==> config.mk <==
export PLATFORM = asap7
export DESIGN_NAME = gate2_exerciser_flat
export DESIGN_NICKNAME = d
export VERILOG_FILES = /design/src/rtl/gate_test_pkg.sv /design/src/rtl/gate2_exerciser_if.sv /design/src/rtl/gate2_exerciser_settle_counter.sv /design/src/rtl/gate2_exerciser.sv /design/src/flat_wrapper.sv
export SDC_FILE = /design/constraint.sdc
export NUM_CORES = 1
export LEC_CHECK = 0
export BUFFER_PORTS_ARGS = -buffer_cell BUFx3_ASAP7_75t_R
export CELL_PAD_IN_SITES_DETAIL_PLACEMENT = 1
export CELL_PAD_IN_SITES_GLOBAL_PLACEMENT = 1
export CORE_MARGIN = 1.2
export CORE_UTILIZATION = 45
export CORNER = TC
export CTS_BUF_LIST = BUFx4_ASAP7_75t_R BUFx8_ASAP7_75t_R
export CTS_CLUSTER_DIAMETER = 15
export DETAILED_ROUTE_END_ITERATION = 10
export HOLD_SLACK_MARGIN = 6.0
export PLACE_DENSITY = 0.91
export SLEW_MARGIN = 0
export SYNTH_ARGS = -nofsm -noshare
export SYNTH_HDL_FRONTEND = slang
export SYNTH_SLANG_ARGS = --single-unit
==> constraint.sdc <==
# times in ps, capacitances in fF
create_clock -name clk -period 241 [get_ports clk]
set_input_delay 24.1 -clock clk [delete_from_list [all_inputs] [get_ports clk]]
set_output_delay 24.1 -clock clk [all_outputs]
set_load 3 [all_outputs]
==> src/rtl/gate_test_pkg.sv <==
// Shared definitions for the 2-input gate exerciser: FSM states,
// reference truth tables and the settle-counter width.
package gate_test_pkg;

  typedef enum logic [2:0] {
    IDLE  = 3'd0,
    APPLY = 3'd1,
    WAIT  = 3'd2,
    CHECK = 3'd3,
    DONE  = 3'd4
  } state_e;

  // Bit i is the gate output for a=i[1], b=i[0].
  localparam logic [3:0] TT_NAND = 4'b0111;
  localparam logic [3:0] TT_AND  = 4'b1000;
  localparam logic [3:0] TT_OR   = 4'b1110;
  localparam logic [3:0] TT_XOR  = 4'b0110;

  localparam int SETTLE_W = 4;

  function automatic logic tt_expected(input logic [3:0] tt, input logic [1:0] idx);
    return tt[idx];
  endfunction

endpackage

==> src/rtl/gate2_exerciser_if.sv <==
// Bundle of the exerciser's control, drive and result signals.
// master is the exerciser side, slave is the lab top / gate side.
interface gate2_exerciser_if;
  logic       start;
  logic       dut_out;
  logic       drv_a;
  logic       drv_b;
  logic       busy;
  logic       done;
  logic       pass;
  logic [2:0] err_count;
  logic [3:0] fail_vec;

  modport master (
    input  start, dut_out,
    output drv_a, drv_b, busy, done, pass, err_count, fail_vec
  );

  modport slave (
    output start, dut_out,
    input  drv_a, drv_b, busy, done, pass, err_count, fail_vec
  );
endinterface

==> src/rtl/gate2_exerciser_settle_counter.sv <==
// Loadable down-counter timing the settle wait; it stops at zero
// rather than wrapping.
module settle_counter
  import gate_test_pkg::*;
(
  input  logic                clk,
  input  logic                rst_n,
  input  logic                load,
  input  logic                dec,
  input  logic [SETTLE_W-1:0] load_value,
  output logic [SETTLE_W-1:0] value,
  output logic                zero
);

  logic [SETTLE_W-1:0] value_r;

  // Counter register: load has priority over decrement.
  always_ff @(posedge clk) begin
    if (!rst_n) begin
      value_r <= {SETTLE_W{1'b0}};
    end else if (load) begin
      value_r <= load_value;
    end else if (dec && (value_r != {SETTLE_W{1'b0}})) begin
      value_r <= value_r - {{(SETTLE_W-1){1'b0}}, 1'b1};
    end else begin
      value_r <= value_r;
    end
  end

  assign value = value_r;
  assign zero  = (value_r == {SETTLE_W{1'b0}});

endmodule

==> src/rtl/gate2_exerciser.sv <==
// Walks all four input vectors through a 2-input gate, waits SETTLE_CYCLES
// per vector, compares the gate output with TRUTH_TABLE and reports results.
module gate2_exerciser
  import gate_test_pkg::*;
#(
  parameter int         SETTLE_CYCLES = 2,
  parameter logic [3:0] TRUTH_TABLE   = TT_NAND
)
(
  input  logic               clk,
  input  logic               rst_n,
  gate2_exerciser_if.master  bus
);

  localparam logic [SETTLE_W-1:0] SETTLE_LOAD = SETTLE_W'(SETTLE_CYCLES);

  state_e              state_r, state_s;
  logic [1:0]          idx_r, idx_s;
  logic                drv_a_r, drv_a_s;
  logic                drv_b_r, drv_b_s;
  logic                busy_r, busy_s;
  logic                done_r, done_s;
  logic                pass_r, pass_s;
  logic [2:0]          err_count_r, err_count_s;
  logic [3:0]          fail_vec_r, fail_vec_s;
  logic                cnt_load_s;
  logic                cnt_dec_s;
  logic                mismatch_s;
  logic [SETTLE_W-1:0] cnt_value_s;
  logic                cnt_zero_s;

  settle_counter u_settle (
    .clk        (clk),
    .rst_n      (rst_n),
    .load       (cnt_load_s),
    .dec        (cnt_dec_s),
    .load_value (SETTLE_LOAD),
    .value      (cnt_value_s),
    .zero       (cnt_zero_s)
  );

  // Next-state and next-output logic; every output is registered below.
  always_comb begin
    state_s     = state_r;
    idx_s       = idx_r;
    drv_a_s     = drv_a_r;
    drv_b_s     = drv_b_r;
    busy_s      = busy_r;
    done_s      = 1'b0;
    pass_s      = pass_r;
    err_count_s = err_count_r;
    fail_vec_s  = fail_vec_r;
    cnt_load_s  = 1'b0;
    cnt_dec_s   = 1'b0;
    mismatch_s  = 1'b0;

    case (state_r)
      IDLE: begin
        if (bus.start) begin
          state_s     = APPLY;
          idx_s       = 2'd0;
          drv_a_s     = 1'b0;
          drv_b_s     = 1'b0;
          busy_s      = 1'b1;
          pass_s      = 1'b0;
          err_count_s = 3'd0;
          fail_vec_s  = 4'd0;
        end else begin
          state_s = IDLE;
        end
      end

      APPLY: begin
        cnt_load_s = 1'b1;
        if (SETTLE_CYCLES == 32'sd0) begin
          state_s = CHECK;
        end else begin
          state_s = WAIT;
        end
      end

      // Counter holds S..1 across the WAIT cycles; zero only guards a stuck count.
      WAIT: begin
        cnt_dec_s = 1'b1;
        if (cnt_zero_s || (cnt_value_s == {{(SETTLE_W-1){1'b0}}, 1'b1})) begin
          state_s = CHECK;
        end else begin
          state_s = WAIT;
        end
      end

      CHECK: begin
        mismatch_s = (bus.dut_out != tt_expected(TRUTH_TABLE, idx_r));
        if (mismatch_s) begin
          err_count_s        = err_count_r + 3'd1;
          fail_vec_s[idx_r]  = 1'b1;
        end else begin
          err_count_s = err_count_r;
          fail_vec_s  = fail_vec_r;
        end
        if (idx_r == 2'd3) begin
          state_s = DONE;
          done_s  = 1'b1;
          busy_s  = 1'b0;
          pass_s  = (err_count_s == 3'd0);
          drv_a_s = 1'b0;
          drv_b_s = 1'b0;
        end else begin
          state_s = APPLY;
          idx_s   = idx_r + 2'd1;
          drv_a_s = idx_s[1];
          drv_b_s = idx_s[0];
        end
      end

      DONE: begin
        state_s = IDLE;
      end

      default: begin
        state_s = IDLE;
        idx_s   = 2'd0;
        drv_a_s = 1'b0;
        drv_b_s = 1'b0;
        busy_s  = 1'b0;
      end
    endcase
  end

  // State and output registers with synchronous active-low reset.
  always_ff @(posedge clk) begin
    if (!rst_n) begin
      state_r     <= IDLE;
      idx_r       <= 2'd0;
      drv_a_r     <= 1'b0;
      drv_b_r     <= 1'b0;
      busy_r      <= 1'b0;
      done_r      <= 1'b0;
      pass_r      <= 1'b0;
      err_count_r <= 3'd0;
      fail_vec_r  <= 4'd0;
    end else begin
      state_r     <= state_s;
      idx_r       <= idx_s;
      drv_a_r     <= drv_a_s;
      drv_b_r     <= drv_b_s;
      busy_r      <= busy_s;
      done_r      <= done_s;
      pass_r      <= pass_s;
      err_count_r <= err_count_s;
      fail_vec_r  <= fail_vec_s;
    end
  end

  assign bus.drv_a     = drv_a_r;
  assign bus.drv_b     = drv_b_r;
  assign bus.busy      = busy_r;
  assign bus.done      = done_r;
  assign bus.pass      = pass_r;
  assign bus.err_count = err_count_r;
  assign bus.fail_vec  = fail_vec_r;

endmodule

==> src/flat_wrapper.sv <==
// flat-port wrapper written by rule: the top's interface ports become plain ports
module gate2_exerciser_flat import gate_test_pkg::*;
#(
  parameter int         SETTLE_CYCLES = 2,
  parameter logic [3:0] TRUTH_TABLE   = TT_NAND
)
  (clk, rst_n, bus_start, bus_dut_out, bus_drv_a, bus_drv_b, bus_busy, bus_done, bus_pass, bus_err_count, bus_fail_vec);
  gate2_exerciser_if bus_i ();
  input  logic clk;
  input  logic rst_n;
  input wire logic [$bits(bus_i.start)-1:0] bus_start;
  input wire logic [$bits(bus_i.dut_out)-1:0] bus_dut_out;
  output wire logic [$bits(bus_i.drv_a)-1:0] bus_drv_a;
  output wire logic [$bits(bus_i.drv_b)-1:0] bus_drv_b;
  output wire logic [$bits(bus_i.busy)-1:0] bus_busy;
  output wire logic [$bits(bus_i.done)-1:0] bus_done;
  output wire logic [$bits(bus_i.pass)-1:0] bus_pass;
  output wire logic [$bits(bus_i.err_count)-1:0] bus_err_count;
  output wire logic [$bits(bus_i.fail_vec)-1:0] bus_fail_vec;
  assign bus_i.start = bus_start;
  assign bus_i.dut_out = bus_dut_out;
  assign bus_drv_a = bus_i.drv_a;
  assign bus_drv_b = bus_i.drv_b;
  assign bus_busy = bus_i.busy;
  assign bus_done = bus_i.done;
  assign bus_pass = bus_i.pass;
  assign bus_err_count = bus_i.err_count;
  assign bus_fail_vec = bus_i.fail_vec;
  gate2_exerciser #(.SETTLE_CYCLES(SETTLE_CYCLES), .TRUTH_TABLE(TRUTH_TABLE)) u_core (.clk(clk), .rst_n(rst_n), .bus(bus_i));
endmodule
==> asap7_excerpts/config.mk <==
# Some lines of asap7/config.mk
# The design's config.mk overrides what is set with ?=.
export DONT_USE_CELLS          = *x1p*_ASAP7* *xp*_ASAP7*
export DONT_USE_CELLS          += SDF* ICG*
export MIN_ROUTING_LAYER       ?= M2
export MIN_CLK_ROUTING_LAYER   ?= M4
export MAX_ROUTING_LAYER       ?= M7
==> asap7_excerpts/tech.lef <==
# Some lines of asap7/lef/asap7_tech_1x_201209.lef
LAYER M1
  TYPE ROUTING ;
  DIRECTION VERTICAL ;
  PITCH 0.036 ;
  WIDTH 0.018 ;
END M1
LAYER M2
  TYPE ROUTING ;
  DIRECTION HORIZONTAL ;
  WIDTH 0.018 ;
  PITCH 0.045 0.036 ;
END M2
LAYER M3
  TYPE ROUTING ;
  DIRECTION VERTICAL ;
  PITCH 0.036 ;
  WIDTH 0.018 ;
END M3
LAYER M4
  TYPE ROUTING ;
  DIRECTION HORIZONTAL ;
  PITCH 0.048 ;
  WIDTH 0.024 ;
END M4
LAYER M5
  TYPE ROUTING ;
  DIRECTION VERTICAL ;
  PITCH 0.048 ;
  WIDTH 0.024 ;
END M5
LAYER M6
  TYPE ROUTING ;
  DIRECTION HORIZONTAL ;
  PITCH 0.064 ;
  WIDTH 0.032 ;
END M6
LAYER M7
  TYPE ROUTING ;
  DIRECTION VERTICAL ;
  PITCH 0.064 ;
  WIDTH 0.032 ;
  TYPE ROUTING ;
  DIRECTION VERTICAL ;
END M7
# Some lines of asap7/lef/asap7sc7p5t_28_R_1x_220121a.lef
SITE asap7sc7p5t
  CLASS CORE ;
  SIZE 0.054 BY 0.270 ;
END asap7sc7p5t
==> asap7_excerpts/setRC.tcl <==
# Some lines of asap7/setRC.tcl
# Resistance in kohm and capacitance in fF, per um of wire. Final timing uses extracted values instead.
set_layer_rc -layer M2 -resistance 4.62311E-02 -capacitance 1.84542E-01
set_layer_rc -layer M3 -resistance 3.63251E-02 -capacitance 1.53955E-01
set_layer_rc -layer M4 -resistance 2.03083E-02 -capacitance 1.89434E-01
set_layer_rc -layer M5 -resistance 1.93005E-02 -capacitance 1.71593E-01
set_layer_rc -layer M6 -resistance 1.18619E-02 -capacitance 1.76146E-01
set_layer_rc -layer M7 -resistance 1.25311E-02 -capacitance 1.47030E-01
set_wire_rc -signal -resistance 3.23151E-02 -capacitance 1.73323E-01
set_wire_rc -clock -resistance 5.13971E-02 -capacitance 1.44549E-01
==> asap7_excerpts/cells.lib <==
/* Excerpt of the cell library that the flow read, with its values unchanged. Cells: for some kinds
   of gate, the type with the most instances after synthesis of run 1. Some cells of the worst setup
   path after synthesis of run 1 are included. Some of that path's arcs have their delay table, with
   only the index points near the path's slews and loads. Units and nominal conditions, the same in
   each file, are given once. Everything else is left out. */
/* asap7/lib/NLDM/asap7sc7p5t_INVBUF_RVT_TT_nldm_220122.lib.gz */
library (asap7sc7p5t_INVBUF_RVT_TT_nldm_211120) {
  delay_model : table_lookup;
  capacitive_load_unit (1,ff);
  leakage_power_unit : "1pW";
  time_unit : "1ps";
  voltage_unit : "1V";
  nom_temperature : 25;
  nom_voltage : 0.7;
  operating_conditions (PVT_0P7V_25C) {
    process : 1;
    temperature : 25;
    voltage : 0.7;
  }
  lu_table_template (delay_template_7x7_x1) {
    variable_1 : input_net_transition;
    variable_2 : total_output_net_capacitance;
  }
  cell (BUFx6f_ASAP7_75t_R) {
    area : 0.1458;
    pin (Y) {
      direction : output;
      function : "A";
      timing () {
        related_pin : "A";
        timing_sense : positive_unate;
        timing_type : combinational;
        cell_fall (delay_template_7x7_x1) {
          index_1 ("20, 40");
          index_2 ("5.76, 11.52, 23.04");
          values ( \
            "23.4789, 27.2467, 33.9522", \
            "29.6023, 33.501, 40.2615" \
          );
        }
      }
    }
    pin (A) {
      direction : input;
      capacitance : 1.20287;
    }
  }
  cell (INVx1_ASAP7_75t_R) {
    area : 0.04374;
    leakage_power () {
      value : 51.1588;
    }
    pin (Y) {
      direction : output;
      function : "!A";
    }
    pin (A) {
      direction : input;
      capacitance : 0.619928;
    }
  }
}
/* asap7/lib/NLDM/asap7sc7p5t_OA_RVT_TT_nldm_211120.lib.gz */
library (asap7sc7p5t_OA_RVT_TT_nldm_211120) {
  lu_table_template (delay_template_7x7_x1) {
    variable_1 : input_net_transition;
    variable_2 : total_output_net_capacitance;
  }
  cell (OA21x2_ASAP7_75t_R) {
    area : 0.10206;
    pin (Y) {
      direction : output;
      function : "(A1 * B) + (A2 * B)";
      timing () {
        related_pin : "A2";
        timing_sense : positive_unate;
        timing_type : combinational;
        cell_rise (delay_template_7x7_x1) {
          index_1 ("5, 10, 20");
          index_2 ("1.44, 2.88");
          values ( \
            "20.4887, 24.1613", \
            "21.9589, 25.6327", \
            "25.0815, 28.7889" \
          );
        }
      }
    }
    pin (A1) {
      direction : input;
      capacitance : 0.554684;
    }
    pin (A2) {
      direction : input;
      capacitance : 0.584891;
    }
    pin (B) {
      direction : input;
      capacitance : 0.572654;
    }
  }
  cell (OAI21x1_ASAP7_75t_R) {
    area : 0.11664;
    pin (Y) {
      direction : output;
      function : "(!A1 * !A2) + (!B)";
      timing () {
        related_pin : "A1";
        timing_sense : negative_unate;
        timing_type : combinational;
        cell_rise (delay_template_7x7_x1) {
          index_1 ("10, 20");
          index_2 ("2.88, 5.76");
          values ( \
            "20.4185, 31.5702", \
            "23.7343, 34.8714" \
          );
        }
      }
    }
    pin (A1) {
      direction : input;
      capacitance : 1.1124;
    }
    pin (A2) {
      direction : input;
      capacitance : 0.952497;
    }
    pin (B) {
      direction : input;
      capacitance : 1.25069;
    }
  }
}
/* asap7/lib/NLDM/asap7sc7p5t_SEQ_RVT_TT_nldm_220123.lib */
library (asap7sc7p5t_SEQ_RVT_TT_nldm_220123) {
  lu_table_template (delay_template_7x7) {
    variable_1 : input_net_transition;
    variable_2 : total_output_net_capacitance;
  }
  cell (DFFHQNx1_ASAP7_75t_R) {
    area : 0.2916;
    leakage_power () {
      value : 229.737;
    }
    pin (QN) {
      direction : output;
      function : "IQN";
      timing () {
        related_pin : "CLK";
        timing_sense : non_unate;
        timing_type : rising_edge;
        cell_fall (delay_template_7x7) {
          index_1 ("5, 10, 20");
          index_2 ("0.72, 1.44, 2.88");
          values ( \
            "45.3965, 50.6291, 58.9449", \
            "47.1353, 52.3665, 60.6831", \
            "50.4067, 55.6394, 63.9543" \
          );
        }
      }
    }
    pin (CLK) {
      direction : input;
      capacitance : 0.474736;
    }
    pin (D) {
      direction : input;
      capacitance : 0.558822;
    }
    ff (IQN,IQNN) {
      clocked_on : "CLK";
      next_state : "!D";
    }
  }
}
/* asap7/lib/NLDM/asap7sc7p5t_SIMPLE_RVT_TT_nldm_211120.lib.gz */
library (asap7sc7p5t_SIMPLE_RVT_TT_nldm_211120) {
  lu_table_template (delay_template_7x7_x1) {
    variable_1 : input_net_transition;
    variable_2 : total_output_net_capacitance;
  }
  cell (AND3x1_ASAP7_75t_R) {
    area : 0.08748;
    leakage_power () {
      value : 100.76;
    }
    pin (Y) {
      direction : output;
      function : "(A * B * C)";
      timing () {
        related_pin : "C";
        timing_sense : positive_unate;
        timing_type : combinational;
        cell_rise (delay_template_7x7_x1) {
          index_1 ("10, 20, 40, 80");
          index_2 ("0.72, 1.44, 2.88");
          values ( \
            "24.2844, 28.0267, 34.4878", \
            "26.0358, 29.7683, 36.2138", \
            "28.9377, 32.7618, 39.3041", \
            "33.3822, 37.2865, 43.9505" \
          );
        }
      }
    }
    pin (A) {
      direction : input;
      capacitance : 0.589755;
    }
    pin (B) {
      direction : input;
      capacitance : 0.553015;
    }
    pin (C) {
      direction : input;
      capacitance : 0.55229;
    }
  }
  cell (AND4x1_ASAP7_75t_R) {
    area : 0.10206;
    pin (Y) {
      direction : output;
      function : "(A * B * C * D)";
      timing () {
        related_pin : "C";
        timing_sense : positive_unate;
        timing_type : combinational;
        cell_rise (delay_template_7x7_x1) {
          index_1 ("10, 20, 40");
          index_2 ("2.88, 5.76, 11.52");
          values ( \
            "41.2794, 53.57, 76.6978", \
            "43.0939, 55.3747, 78.5189", \
            "46.5106, 58.8373, 81.9957" \
          );
        }
      }
    }
    pin (A) {
      direction : input;
      capacitance : 0.59462;
    }
    pin (B) {
      direction : input;
      capacitance : 0.552521;
    }
    pin (C) {
      direction : input;
      capacitance : 0.549304;
    }
    pin (D) {
      direction : input;
      capacitance : 0.567779;
    }
  }
}
Cells and area after synthesis of run 1, for the excerpt's cell types
Instances and area: DFFHQNx1 (number 21, total area 6.124 µm²); INVx1 (number 19, total area 0.831 µm²); AND3x1 (number 15, total area 1.312 µm²); OA21x2 (number 11, total area 1.123 µm²); AND4x1 (number 8, total area 0.816 µm²); OAI21x1 (number 3, total area 0.350 µm²); BUFx6f (number 2, total area 0.292 µm²); other types (21) (number 49, total area 5.045 µm²); total (number 128, total area 15.892 µm²).

Cell delays on the worst setup path before layout of run 1
Ideal clock, no wire load.

Path type: register to register. Launch clock arrival: 0.0 ps.

Arc by arc: DFFHQNx1 (arc CLK->QN, transitions rise->fall, input slew 0.0 ps, load capacitance 1.20 fF, cell delay 47.2 ps); BUFx6f (arc A->Y, transitions fall->fall, input slew 22.9 ps, load capacitance 7.51 fF, cell delay 25.5 ps); OAI21x1 (arc A1->Y, transitions fall->rise, input slew 13.5 ps, load capacitance 3.35 fF, cell delay 23.4 ps); AND4x1 (arc C->Y, transitions rise->rise, input slew 36.5 ps, load capacitance 3.13 fF, cell delay 47.0 ps); AND3x1 (arc C->Y, transitions rise->rise, input slew 35.3 ps, load capacitance 0.58 fF, cell delay 27.5 ps); OA21x2 (arc A2->Y, transitions rise->rise, input slew 12.1 ps, load capacitance 0.56 fF, cell delay 20.4 ps).

Data arrival time: 190.9 ps. Required time: 222.6 ps. Path slack: 31.7 ps.

==> flow_summary_export.csv, run 1 <==
group,metric,value,unit
status,status,"finished, final reports clean",
clock_network,cts.sinks,21,
timing,rsz0062_at_grt,"false",
worst_hold_path,holdCritStartpoint,"bus_dut_out",
detailed_routing,drtIter0Drc,50,
clock_network,postCtsResizedCells,0,
setup_path,r2r_start,"u_core.state_r[1]",
yosys,avgSynthCellArea,0.1242,µm²
setup_path,start_kind,"flop",
detailed_routing,via_per_inst,6.271,
power_and_ir_drop,power.leakage,0.01772,µW
finish,final_cell_mix,"21 x BUFx3, 21 x DFFHQNx1, 19 x INVx1, 15 x AND3x1, 11 x OA21x2",
setup_path,critPathCapture,"u_core.bus.fail_vec[1]",
detailed_routing,vias,1179,
timing,worst_slew_pin_slew,79.13,ps
timing,relSlewSlack,0.7527,
finish,post-route-util,0.5574,
finish,num_antenna_cells,0,
power_and_ir_drop,ir_drop,7.015,mV
floorplanning,initial_core_util,0.4762,
setup_path,critPathMaxStageDelay,84,ps
job,cap_violations,0,
yosys,synth_largest_area_cell,"DFFHQNx1",
setup_path,cp.arrival,270,ps
yosys,synth_top_area_share,0.3853,
yosys,ys_seq_elements,21,
yosys,syn_nets,132,
detailed_routing,post_drt_wl_per_cell,1.585,µm
clock_network,clk_pin_slew,24,ps
setup_path,crit_slowest_cell,"DFFHQNx1",
finish,area_growth,17.07,%
clock_network,post-cts-setup-buffers,0,
clock_network,htreeDepth,1,
clock_network,cts_buffer_depth,2,
setup_path,path_class,"flop to flop",
global_route,grt_max_degree,20,
timing,report.final.slew_viol_count,0,
setup_path,rr_endpoint,"u_core.bus.fail_vec[1]",
clock_network,hold_buffers,1,
timing,hold_viol,0,
global_route,grt_pass1_vias,1150,
yosys,syn-instance-count,128,
timing,tns,0,ps
timing,layout_min_cycle_time,227.9,ps
worst_hold_path,min_path_type,"primary input to flop",
clock_network,insertion_delay,53,ps
floorplanning,die_w,8.342,µm
global_route,grtUsagem2,0.1164,
global_route,m4_usage,0.01380,
clock_network,cts_tree,"done",
placed_design,gp_congestion,0.4579,
yosys,synthTopCellsByArea,"DFFHQNx1 39%, AND3x1 8.3%, OA21x2 7.1%, INVx1 5.2%, AND4x1 5.1%",
yosys,synth_area,15.89,µm²
global_route,grt_pass1_wl,509,µm
setup_path,path_cells,"NOR2x2, AND4x1, AND3x1, OA21x2",
floorplanning,die_h,8.342,µm
timing,setup_viol,0,
detailed_routing,drc,0,
floorplanning,io_pins,16,
detailed_routing,drt-total-wl,298,µm
worst_hold_path,hold_depth,3,
setup_path,r2r_cells,4,
finish,nFillCells,241,
finish,fin_nets,151,
power_and_ir_drop,power.density,11180,nW/µm²
floorplanning,die_area,69.59,µm²
clock_network,cts_buffers,3,
global_route,grt_usage,0.05834,
timing,max_freq,4387,MHz
yosys,ys_types,28,
global_route,top_usage_layer,"M3",
clock_network,clock-root-buffer,"BUFx4",
floorplanning,rows,21,
global_route,grt_overflow,0,
setup_path,crit_required,283,ps
setup_path,r2r_setup_slack,13,ps
yosys,synth-seq-area-share,0.3853,
setup_path,crit_path_start,"u_core.state_r[1]",
global_route,grt_util_m3,0.1228,
timing,period_share,0.9458,
setup_path,cp_max_fo,7,
placed_design,dp_hpwl,229.7,µm
placed_design,dp_slack,15.28,ps
detailed_routing,dr.pass1.iters,4,
timing,worst_slack,13.06,ps
detailed_routing,final_antenna_net_count,0,
placed_design,portBuffers,15,
finish,drive_gt1_frac,0.3219,
setup_path,worst_setup_path_end_kind,"flop",
floorplanning,coreArea,33.37,µm²
yosys,ys_warn_count,1,
timing,clock_skew,3.187,ps
cell families (layout without fill, tap and decap cells):
| family | Yosys count | count (layout) | share of synthesized area |
|---|---|---|---|
| DFF | 21 | 21 | 0.3853 |
| buffers and inverters | 27 | 45 | 0.1018 |
| and+or+nand+nor | 52 | 52 | 0.3147 |
| AOI/OAI and AO/OA | 28 | 28 | 0.1982 |
cell type report:
class,count,area (µm²),share of cell area
Multi-Input combinational cell,80,8.150,0.4381
Sequential cell,21,6.124,0.3292
Timing Repair Buffer,22,1.910,0.1027
Tap cell,42,1.225,0.06583
Inverter,19,0.8311,0.04467
Clock buffer,3,0.3062,0.01646
Clock inverter,1,0.05832,0.003135
how the worst min path moves through the flow:
stage	end	slack, ps
final	u_core.bus.fail_vec[3]	8
after global placement	u_core.state_r[0]	63
after global routing	u_core.bus.fail_vec[3]	7
after floorplan	u_core.bus.fail_vec[3]	47
after CTS	u_core.bus.fail_vec[3]	7
after detailed placement	u_core.state_r[0]	63
through the flow:
stage	instance area (µm²)	hold slack, ps	instances	total power [µW]
final	18.60	8.201	188	207.9
after global routing	18.60	6.853	188	214.4
after CTS	18.60	7.399	188	209.0
after detailed placement	18.17	62.81	183	155.6
after global placement	18.17	62.65	183	154.7
after floorplan	15.89	46.95	128	148.8
cell usage after synthesis, drive strengths merged:
library cell / instances
AND3: 16
AND2: 3
OR4: 1
OA21: 11
NOR2: 9
DFFHQN: 21
BUF: 8
OA211: 2
AND4: 9
AOI21: 1
NAND2: 7
AO21: 3
AO32: 3
AND5: 2
OAI22: 2
AO22: 1
OR2: 1
AO221: 2
INV: 19
NAND3: 2
OR3: 2
OAI21: 3
flip-flops by register name, indices dropped and copies added, names as in the netlist:
name,count
u_core.bus.busy,1
u_core.bus.pass,1
u_core.bus.drv_b,1
u_core.bus.fail_vec,4
u_core.bus.err_count,3
u_core.state_r,3
u_core.bus.drv_a,1
u_core.idx_r,2
u_core.u_settle.value,4
u_core.bus.done,1
where the power goes:
group          total, µW  internal [µW]  switching, µW
registers            113            108           4.72
logic               39.0           17.7           21.3
clock network       56.3           23.7           32.6
total                208            149           58.6
routing by layer:
layer / part of all wire / vias up / wire length [µm]
M3: 0.52 / 57 / 156
M5: 0.044 / 0 / 13
M1: - / 481 / -
M4: 0.050 / 12 / 15
M2: 0.37 / 629 / 111
M7: 0 / - / 0
M6: 0 / 0 / 0
worst max-delay path: cells and delay by family (launching register included):
family	cells	cell delay, ps
simple gates	3	110
flops	1	84
compound gates	1	21
(Power assumes the default switching activity.)
==> run 2, diff against run 1 <==
Settings changed: CELL_PAD_IN_SITES_DETAIL_PLACEMENT 1 to 0.
==> run 2 against run 1 <==
Routed wire length down 11%. Total power down 0.33%. Via count down 4.2%. Core utilization unchanged. Clock power about the same. Setup slack better by 3.2 ps. Global-route usage down 0.73 points. Highest routed layer unchanged. Cell count unchanged. Clock skew down 1.2 ps. Clock-buffer cell count unchanged. Sequential share of layout area unchanged. Register-to-register slack better by 3 ps.
==> flow_summary_export.csv, run 2 (synthesized netlist as in run 1, its figures left out) <==
group,metric,value,unit
detailed_routing,vias,1129,
power_and_ir_drop,power.leakage,0.01772,µW
clock_network,cts_tree,"done",
timing,worst_slew_pin_slew,76.86,ps
setup_path,crit_slowest_cell,"DFFHQNx1",
detailed_routing,drt-total-wl,264,µm
detailed_routing,dr.pass1.iters,4,
finish,final_cell_mix,"21 x BUFx3, 21 x DFFHQNx1, 19 x INVx1, 15 x AND3x1, 11 x OA21x2",
placed_design,dp_hpwl,201.1,µm
floorplanning,die_w,8.342,µm
clock_network,insertion_delay,52,ps
clock_network,cts.sinks,21,
setup_path,worst_setup_path_end_kind,"flop",
detailed_routing,post_drt_wl_per_cell,1.404,µm
status,status,"finished, final reports clean",
detailed_routing,drc,0,
clock_network,clk_pin_slew,24,ps
clock_network,cts_buffer_depth,2,
placed_design,gp_congestion,0.4579,
setup_path,cp.arrival,267,ps
timing,tns,0,ps
global_route,top_usage_layer,"M2",
global_route,grt_pass1_vias,1083,
floorplanning,initial_core_util,0.4762,
global_route,grt_usage,0.05108,
timing,period_share,0.9326,
worst_hold_path,min_path_type,"primary input to flop",
timing,report.final.slew_viol_count,0,
clock_network,postCtsResizedCells,0,
timing,fin_hold_ws,7.950,ps
setup_path,cp_top_family,"simple AND/OR/NAND/NOR gates",
timing,max_freq,4449,MHz
floorplanning,die_h,8.342,µm
global_route,grt_overflow,0,
clock_network,clock-root-buffer,"BUFx4",
global_route,m4_usage,0.01200,
placed_design,dpl_cell_area,18.17,µm²
timing,layout_min_cycle_time,224.8,ps
finish,drive_gt1_frac,0.3219,
global_route,grt_pass1_wl,457,µm
finish,final_cell_area,18.60,µm²
detailed_routing,via_per_inst,6.005,
floorplanning,die_area,69.59,µm²
global_route,grt_max_degree,20,
timing,clock_skew,1.964,ps
finish,multiInputGateArea,8.150,µm²
finish,ff_latch_area,6.124,µm²
finish,nFillCells,179,
floorplanning,rows,21,
detailed_routing,final_antenna_net_count,0,
setup_path,path_cells,"NOR2x2, AND4x1, AND3x1, OA21x2",
timing,relSlewSlack,0.7598,
clock_network,cts_buffers,3,
timing,rsz0062_at_grt,"false",
power_and_ir_drop,power.density,11140,nW/µm²
finish,num_antenna_cells,0,
job,cap_violations,0,
detailed_routing,drtIter0Drc,62,
clock_network,htreeDepth,1,
setup_path,critPathMaxStageDelay,83,ps
power_and_ir_drop,ir_drop,7.001,mV
global_route,grtUsagem2,0.1102,
setup_path,crit_buf_inv,0,
finish,fin_nets,151,
finish,area_growth,17.07,%
clock_network,hold_buffers,1,
setup_path,cp_max_fo,7,
clock_network,post-cts-setup-buffers,0,
placed_design,portBuffers,15,
setup_path,start_kind,"flop",
floorplanning,io_pins,16,
timing,setup_viol,0,
global_route,grt_util_m3,0.09926,
setup_path,path_class,"flop to flop",
setup_path,crit_required,283,ps
timing,hold_viol,0,
floorplanning,coreArea,33.37,µm²
==> run 2: worst paths after layout <==
| check | from | end | slack (ps) | cells after the start |
|---|---|---|---|---|
| worst max-delay path | u_core.state_r[1] | u_core.bus.fail_vec[2] | 16 | 4 |
| worst min-delay path | bus_dut_out | u_core.bus.fail_vec[3] | 8 | 3 |
| worst max register to register | u_core.state_r[1] | u_core.bus.fail_vec[2] | 16 | 4 |
| worst min register to register | u_core.bus.pass | u_core.bus.pass | 68 | 2 |
==> run 2: power breakdown <==
part	internal [µW]	switching (µW)	total (µW)
sequential	108	4.67	113
combinational	17.7	20.8	38.5
clock	23.7	32.5	56.2
==> run 2: worst register-to-register path, stage by stage (launching register included) <==
cell,delay [ps]
DFFHQNx1,83
NOR2x2,31
AND4x1,51
AND3x1,29
OA21x2,21
==> run 2: cell type report <==
type,count,area share
multi-input cells,80,0.4381
flip-flops and latches,21,0.3292
repair buffers,22,0.1027
well taps,42,0.06583
inverters,19,0.04467
clock buffers,3,0.01646
clock inverters,1,0.003135
==> run 2: through the flow <==
stage	power (µW)	util	cells	worst slack [ps]
6_report	207.2	0.5574	188	16.25
4_1_cts	208.3	0.5574	188	16.25
2_1_floorplan	148.8	-	128	31.69
3_5_place_dp	155.1	0.5443	183	14.55
5_1_grt	213.0	0.5574	188	8.089
3_3_place_gp	154.7	0.5443	183	18.67
==> run 2: per-layer routing <==
metal  vias up  routed length (µm)  share of wire
M1         481                   -              -
M2         589                 102           0.39
M3          47                 129           0.49
M4          12                  17          0.064
M5           0                  14          0.053
M6           0                   0              0
M7           -                   0              0
==> run 3, diff against run 2 <==
Settings changed: CAP_MARGIN from default to 20, CELL_PAD_IN_SITES_GLOBAL_PLACEMENT 1 to 2, CORE_UTILIZATION 45 to 38, PLACE_DENSITY 0.91 to 0.93.
==> run 3 against run 2 <==
Combinational power shrank 2%. Clock power grew 7.3%. Routed wire length grew 0.38%. Register-to-register slack gained 2 ps. Die area grew 13%. Flip-flop and latch count is the same. Total power grew 1.9%. Setup slack gained 2.5 ps. Sequential power is essentially flat. Cell count grew 2.1%. Clock-buffer cell count grew 1. Critical endpoint is now u_core.bus.err_count[2]. Largest power group unchanged. Highest routed layer unchanged.
==> flow_summary_export.csv, run 3 (synthesized netlist as in run 1, its figures left out) <==
group,metric,value,unit
timing,clock_skew,2.657,ps
detailed_routing,drt-total-wl,265,µm
timing,worst_slack,18.72,ps
timing,setup_viol,0,
placed_design,dp_hpwl,203.9,µm
detailed_routing,dr_wl_m3,128,µm
timing,max_freq,4499,MHz
floorplanning,die_area,78.61,µm²
timing,hold_viol,0,
setup_path,cp.arrival,264,ps
clock_network,htreeDepth,1,
timing,layout_min_cycle_time,222.3,ps
setup_path,start_kind,"flop",
clock_network,cts_buffers,3,
detailed_routing,final_antenna_net_count,0,
setup_path,rr_endpoint,"u_core.bus.err_count[2]",
status,status,"finished, final reports clean",
clock_network,clk_pin_slew,23,ps
floorplanning,io_pins,16,
clock_network,clock-root-buffer,"BUFx4",
worst_hold_path,min_path_type,"primary input to flop",
clock_network,cts.sinks,21,
setup_path,crit_required,283,ps
global_route,grt_usage,0.04396,
timing,fin_hold_ws,8.953,ps
placed_design,gp_congestion,0.4860,
global_route,grt_pass1_vias,1048,
clock_network,cts_buffer_depth,2,
timing,tns,0,ps
floorplanning,rows,23,
finish,final_common_cell,"DFFHQNx1",
timing,relSlewSlack,0.7644,
timing,report.final.slew_viol_count,0,
clock_network,hold_buffers,1,
setup_path,r2r_start,"u_core.state_r[1]",
detailed_routing,vias,1125,
global_route,grt_pass1_wl,442,µm
power_and_ir_drop,ir_drop,3.736,mV
clock_network,cts_tree,"done",
setup_path,worst_setup_path_end_kind,"flop",
placed_design,dp_slack,15.91,ps
finish,final_cell_area,18.82,µm²
floorplanning,die_h,8.866,µm
setup_path,r2r_setup_slack,19,ps
clock_network,insertion_delay,52,ps
clock_network,postCtsResizedCells,0,
detailed_routing,post_drt_wl_per_cell,1.380,µm
floorplanning,initial_core_util,0.4016,
placed_design,dpl_cell_area,18.34,µm²
finish,area_growth,18.44,%
timing,worst_slew_pin_slew,75.40,ps
setup_path,r2r_cells,4,
finish,final_cell_mix,"21 x DFFHQNx1, 20 x BUFx3, 19 x INVx1, 15 x AND3x1, 11 x OA21x2",
detailed_routing,drtIter0Drc,54,
setup_path,critPathCapture,"u_core.bus.err_count[2]",
detailed_routing,via_per_inst,5.859,
finish,num_antenna_cells,0,
floorplanning,die_w,8.866,µm
power_and_ir_drop,power.density,11220,nW/µm²
setup_path,path_class,"flop to flop",
clock_network,post-cts-setup-buffers,0,
floorplanning,coreArea,39.57,µm²
setup_path,crit_path_start,"u_core.state_r[1]",
global_route,grt_max_degree,20,
placed_design,portBuffers,15,
finish,fin_nets,151,
finish,drive_gt1_frac,0.3219,
setup_path,cp_max_fo,8,
detailed_routing,drc,0,
power_and_ir_drop,power.leakage,0.01800,µW
detailed_routing,wirelength_m2,108,µm
timing,rsz0062_at_grt,"false",
global_route,grt_overflow,0,
detailed_routing,dr.pass1.iters,3,
job,cap_violations,0,
timing,period_share,0.9223,
detailed_routing,dr_wl_m4,15,µm
power_and_ir_drop,power.total,211.2,µW
## run 3: changes by cell type in the layout (fill, tap and decap cells not counted)
cell	before	now
BUFx3	21	20
BUFx6f	0	1
BUFx4	3	4
INVx2	1	0
## run 3: routing by layer
layer,track usage,up-vias,part of all wire
M7,0,-,0
M6,0,0,0
M5,0.02408,0,0.045
M4,0.01103,11,0.057
M3,0.08215,41,0.48
M2,0.09818,592,0.41
M1,-,481,-
## run 3: how the worst min path moves through the flow
stage                startpoint                     end  cells past startpoint
floorplan           bus_dut_out  u_core.bus.fail_vec[3]                      2
global placement          rst_n       u_core.state_r[0]                      2
detailed placement        rst_n       u_core.state_r[0]                      2
CTS                 bus_dut_out  u_core.bus.fail_vec[3]                      3
global route        bus_dut_out  u_core.bus.fail_vec[3]                      3
finish              bus_dut_out  u_core.bus.fail_vec[3]                      3
## run 3: per-stage QoR
step / std cells / utilization
global route: 192 / 0.4757
detailed placement: 187 / 0.4635
finish: 192 / 0.4757
global placement: 187 / 0.4635
floorplan: 128 / -
CTS: 192 / 0.4757
## run 3: power breakdown
group	switching, µW	internal [µW]
Clock	30.4	29.9
Combinational	19.9	17.7
Sequential	5.37	108
## run 3: cell type report
| cell class | count | area (µm²) |
|---|---|---|
| Clock buffer | 4 | 0.4082 |
| Fill cell | 200 | 20.75 |
| Inverter | 19 | 0.8311 |
| Multi-Input combinational cell | 80 | 8.150 |
| Sequential cell | 21 | 6.124 |
| Tap cell | 46 | 1.341 |
| Timing Repair Buffer | 22 | 1.968 |
## run 3: critical path: stages (launching register included)
cell      delay (ps)
DFFHQNx1          82
NOR2x2            30
AND2x2            38
AND5x1            44
OR4x1             18
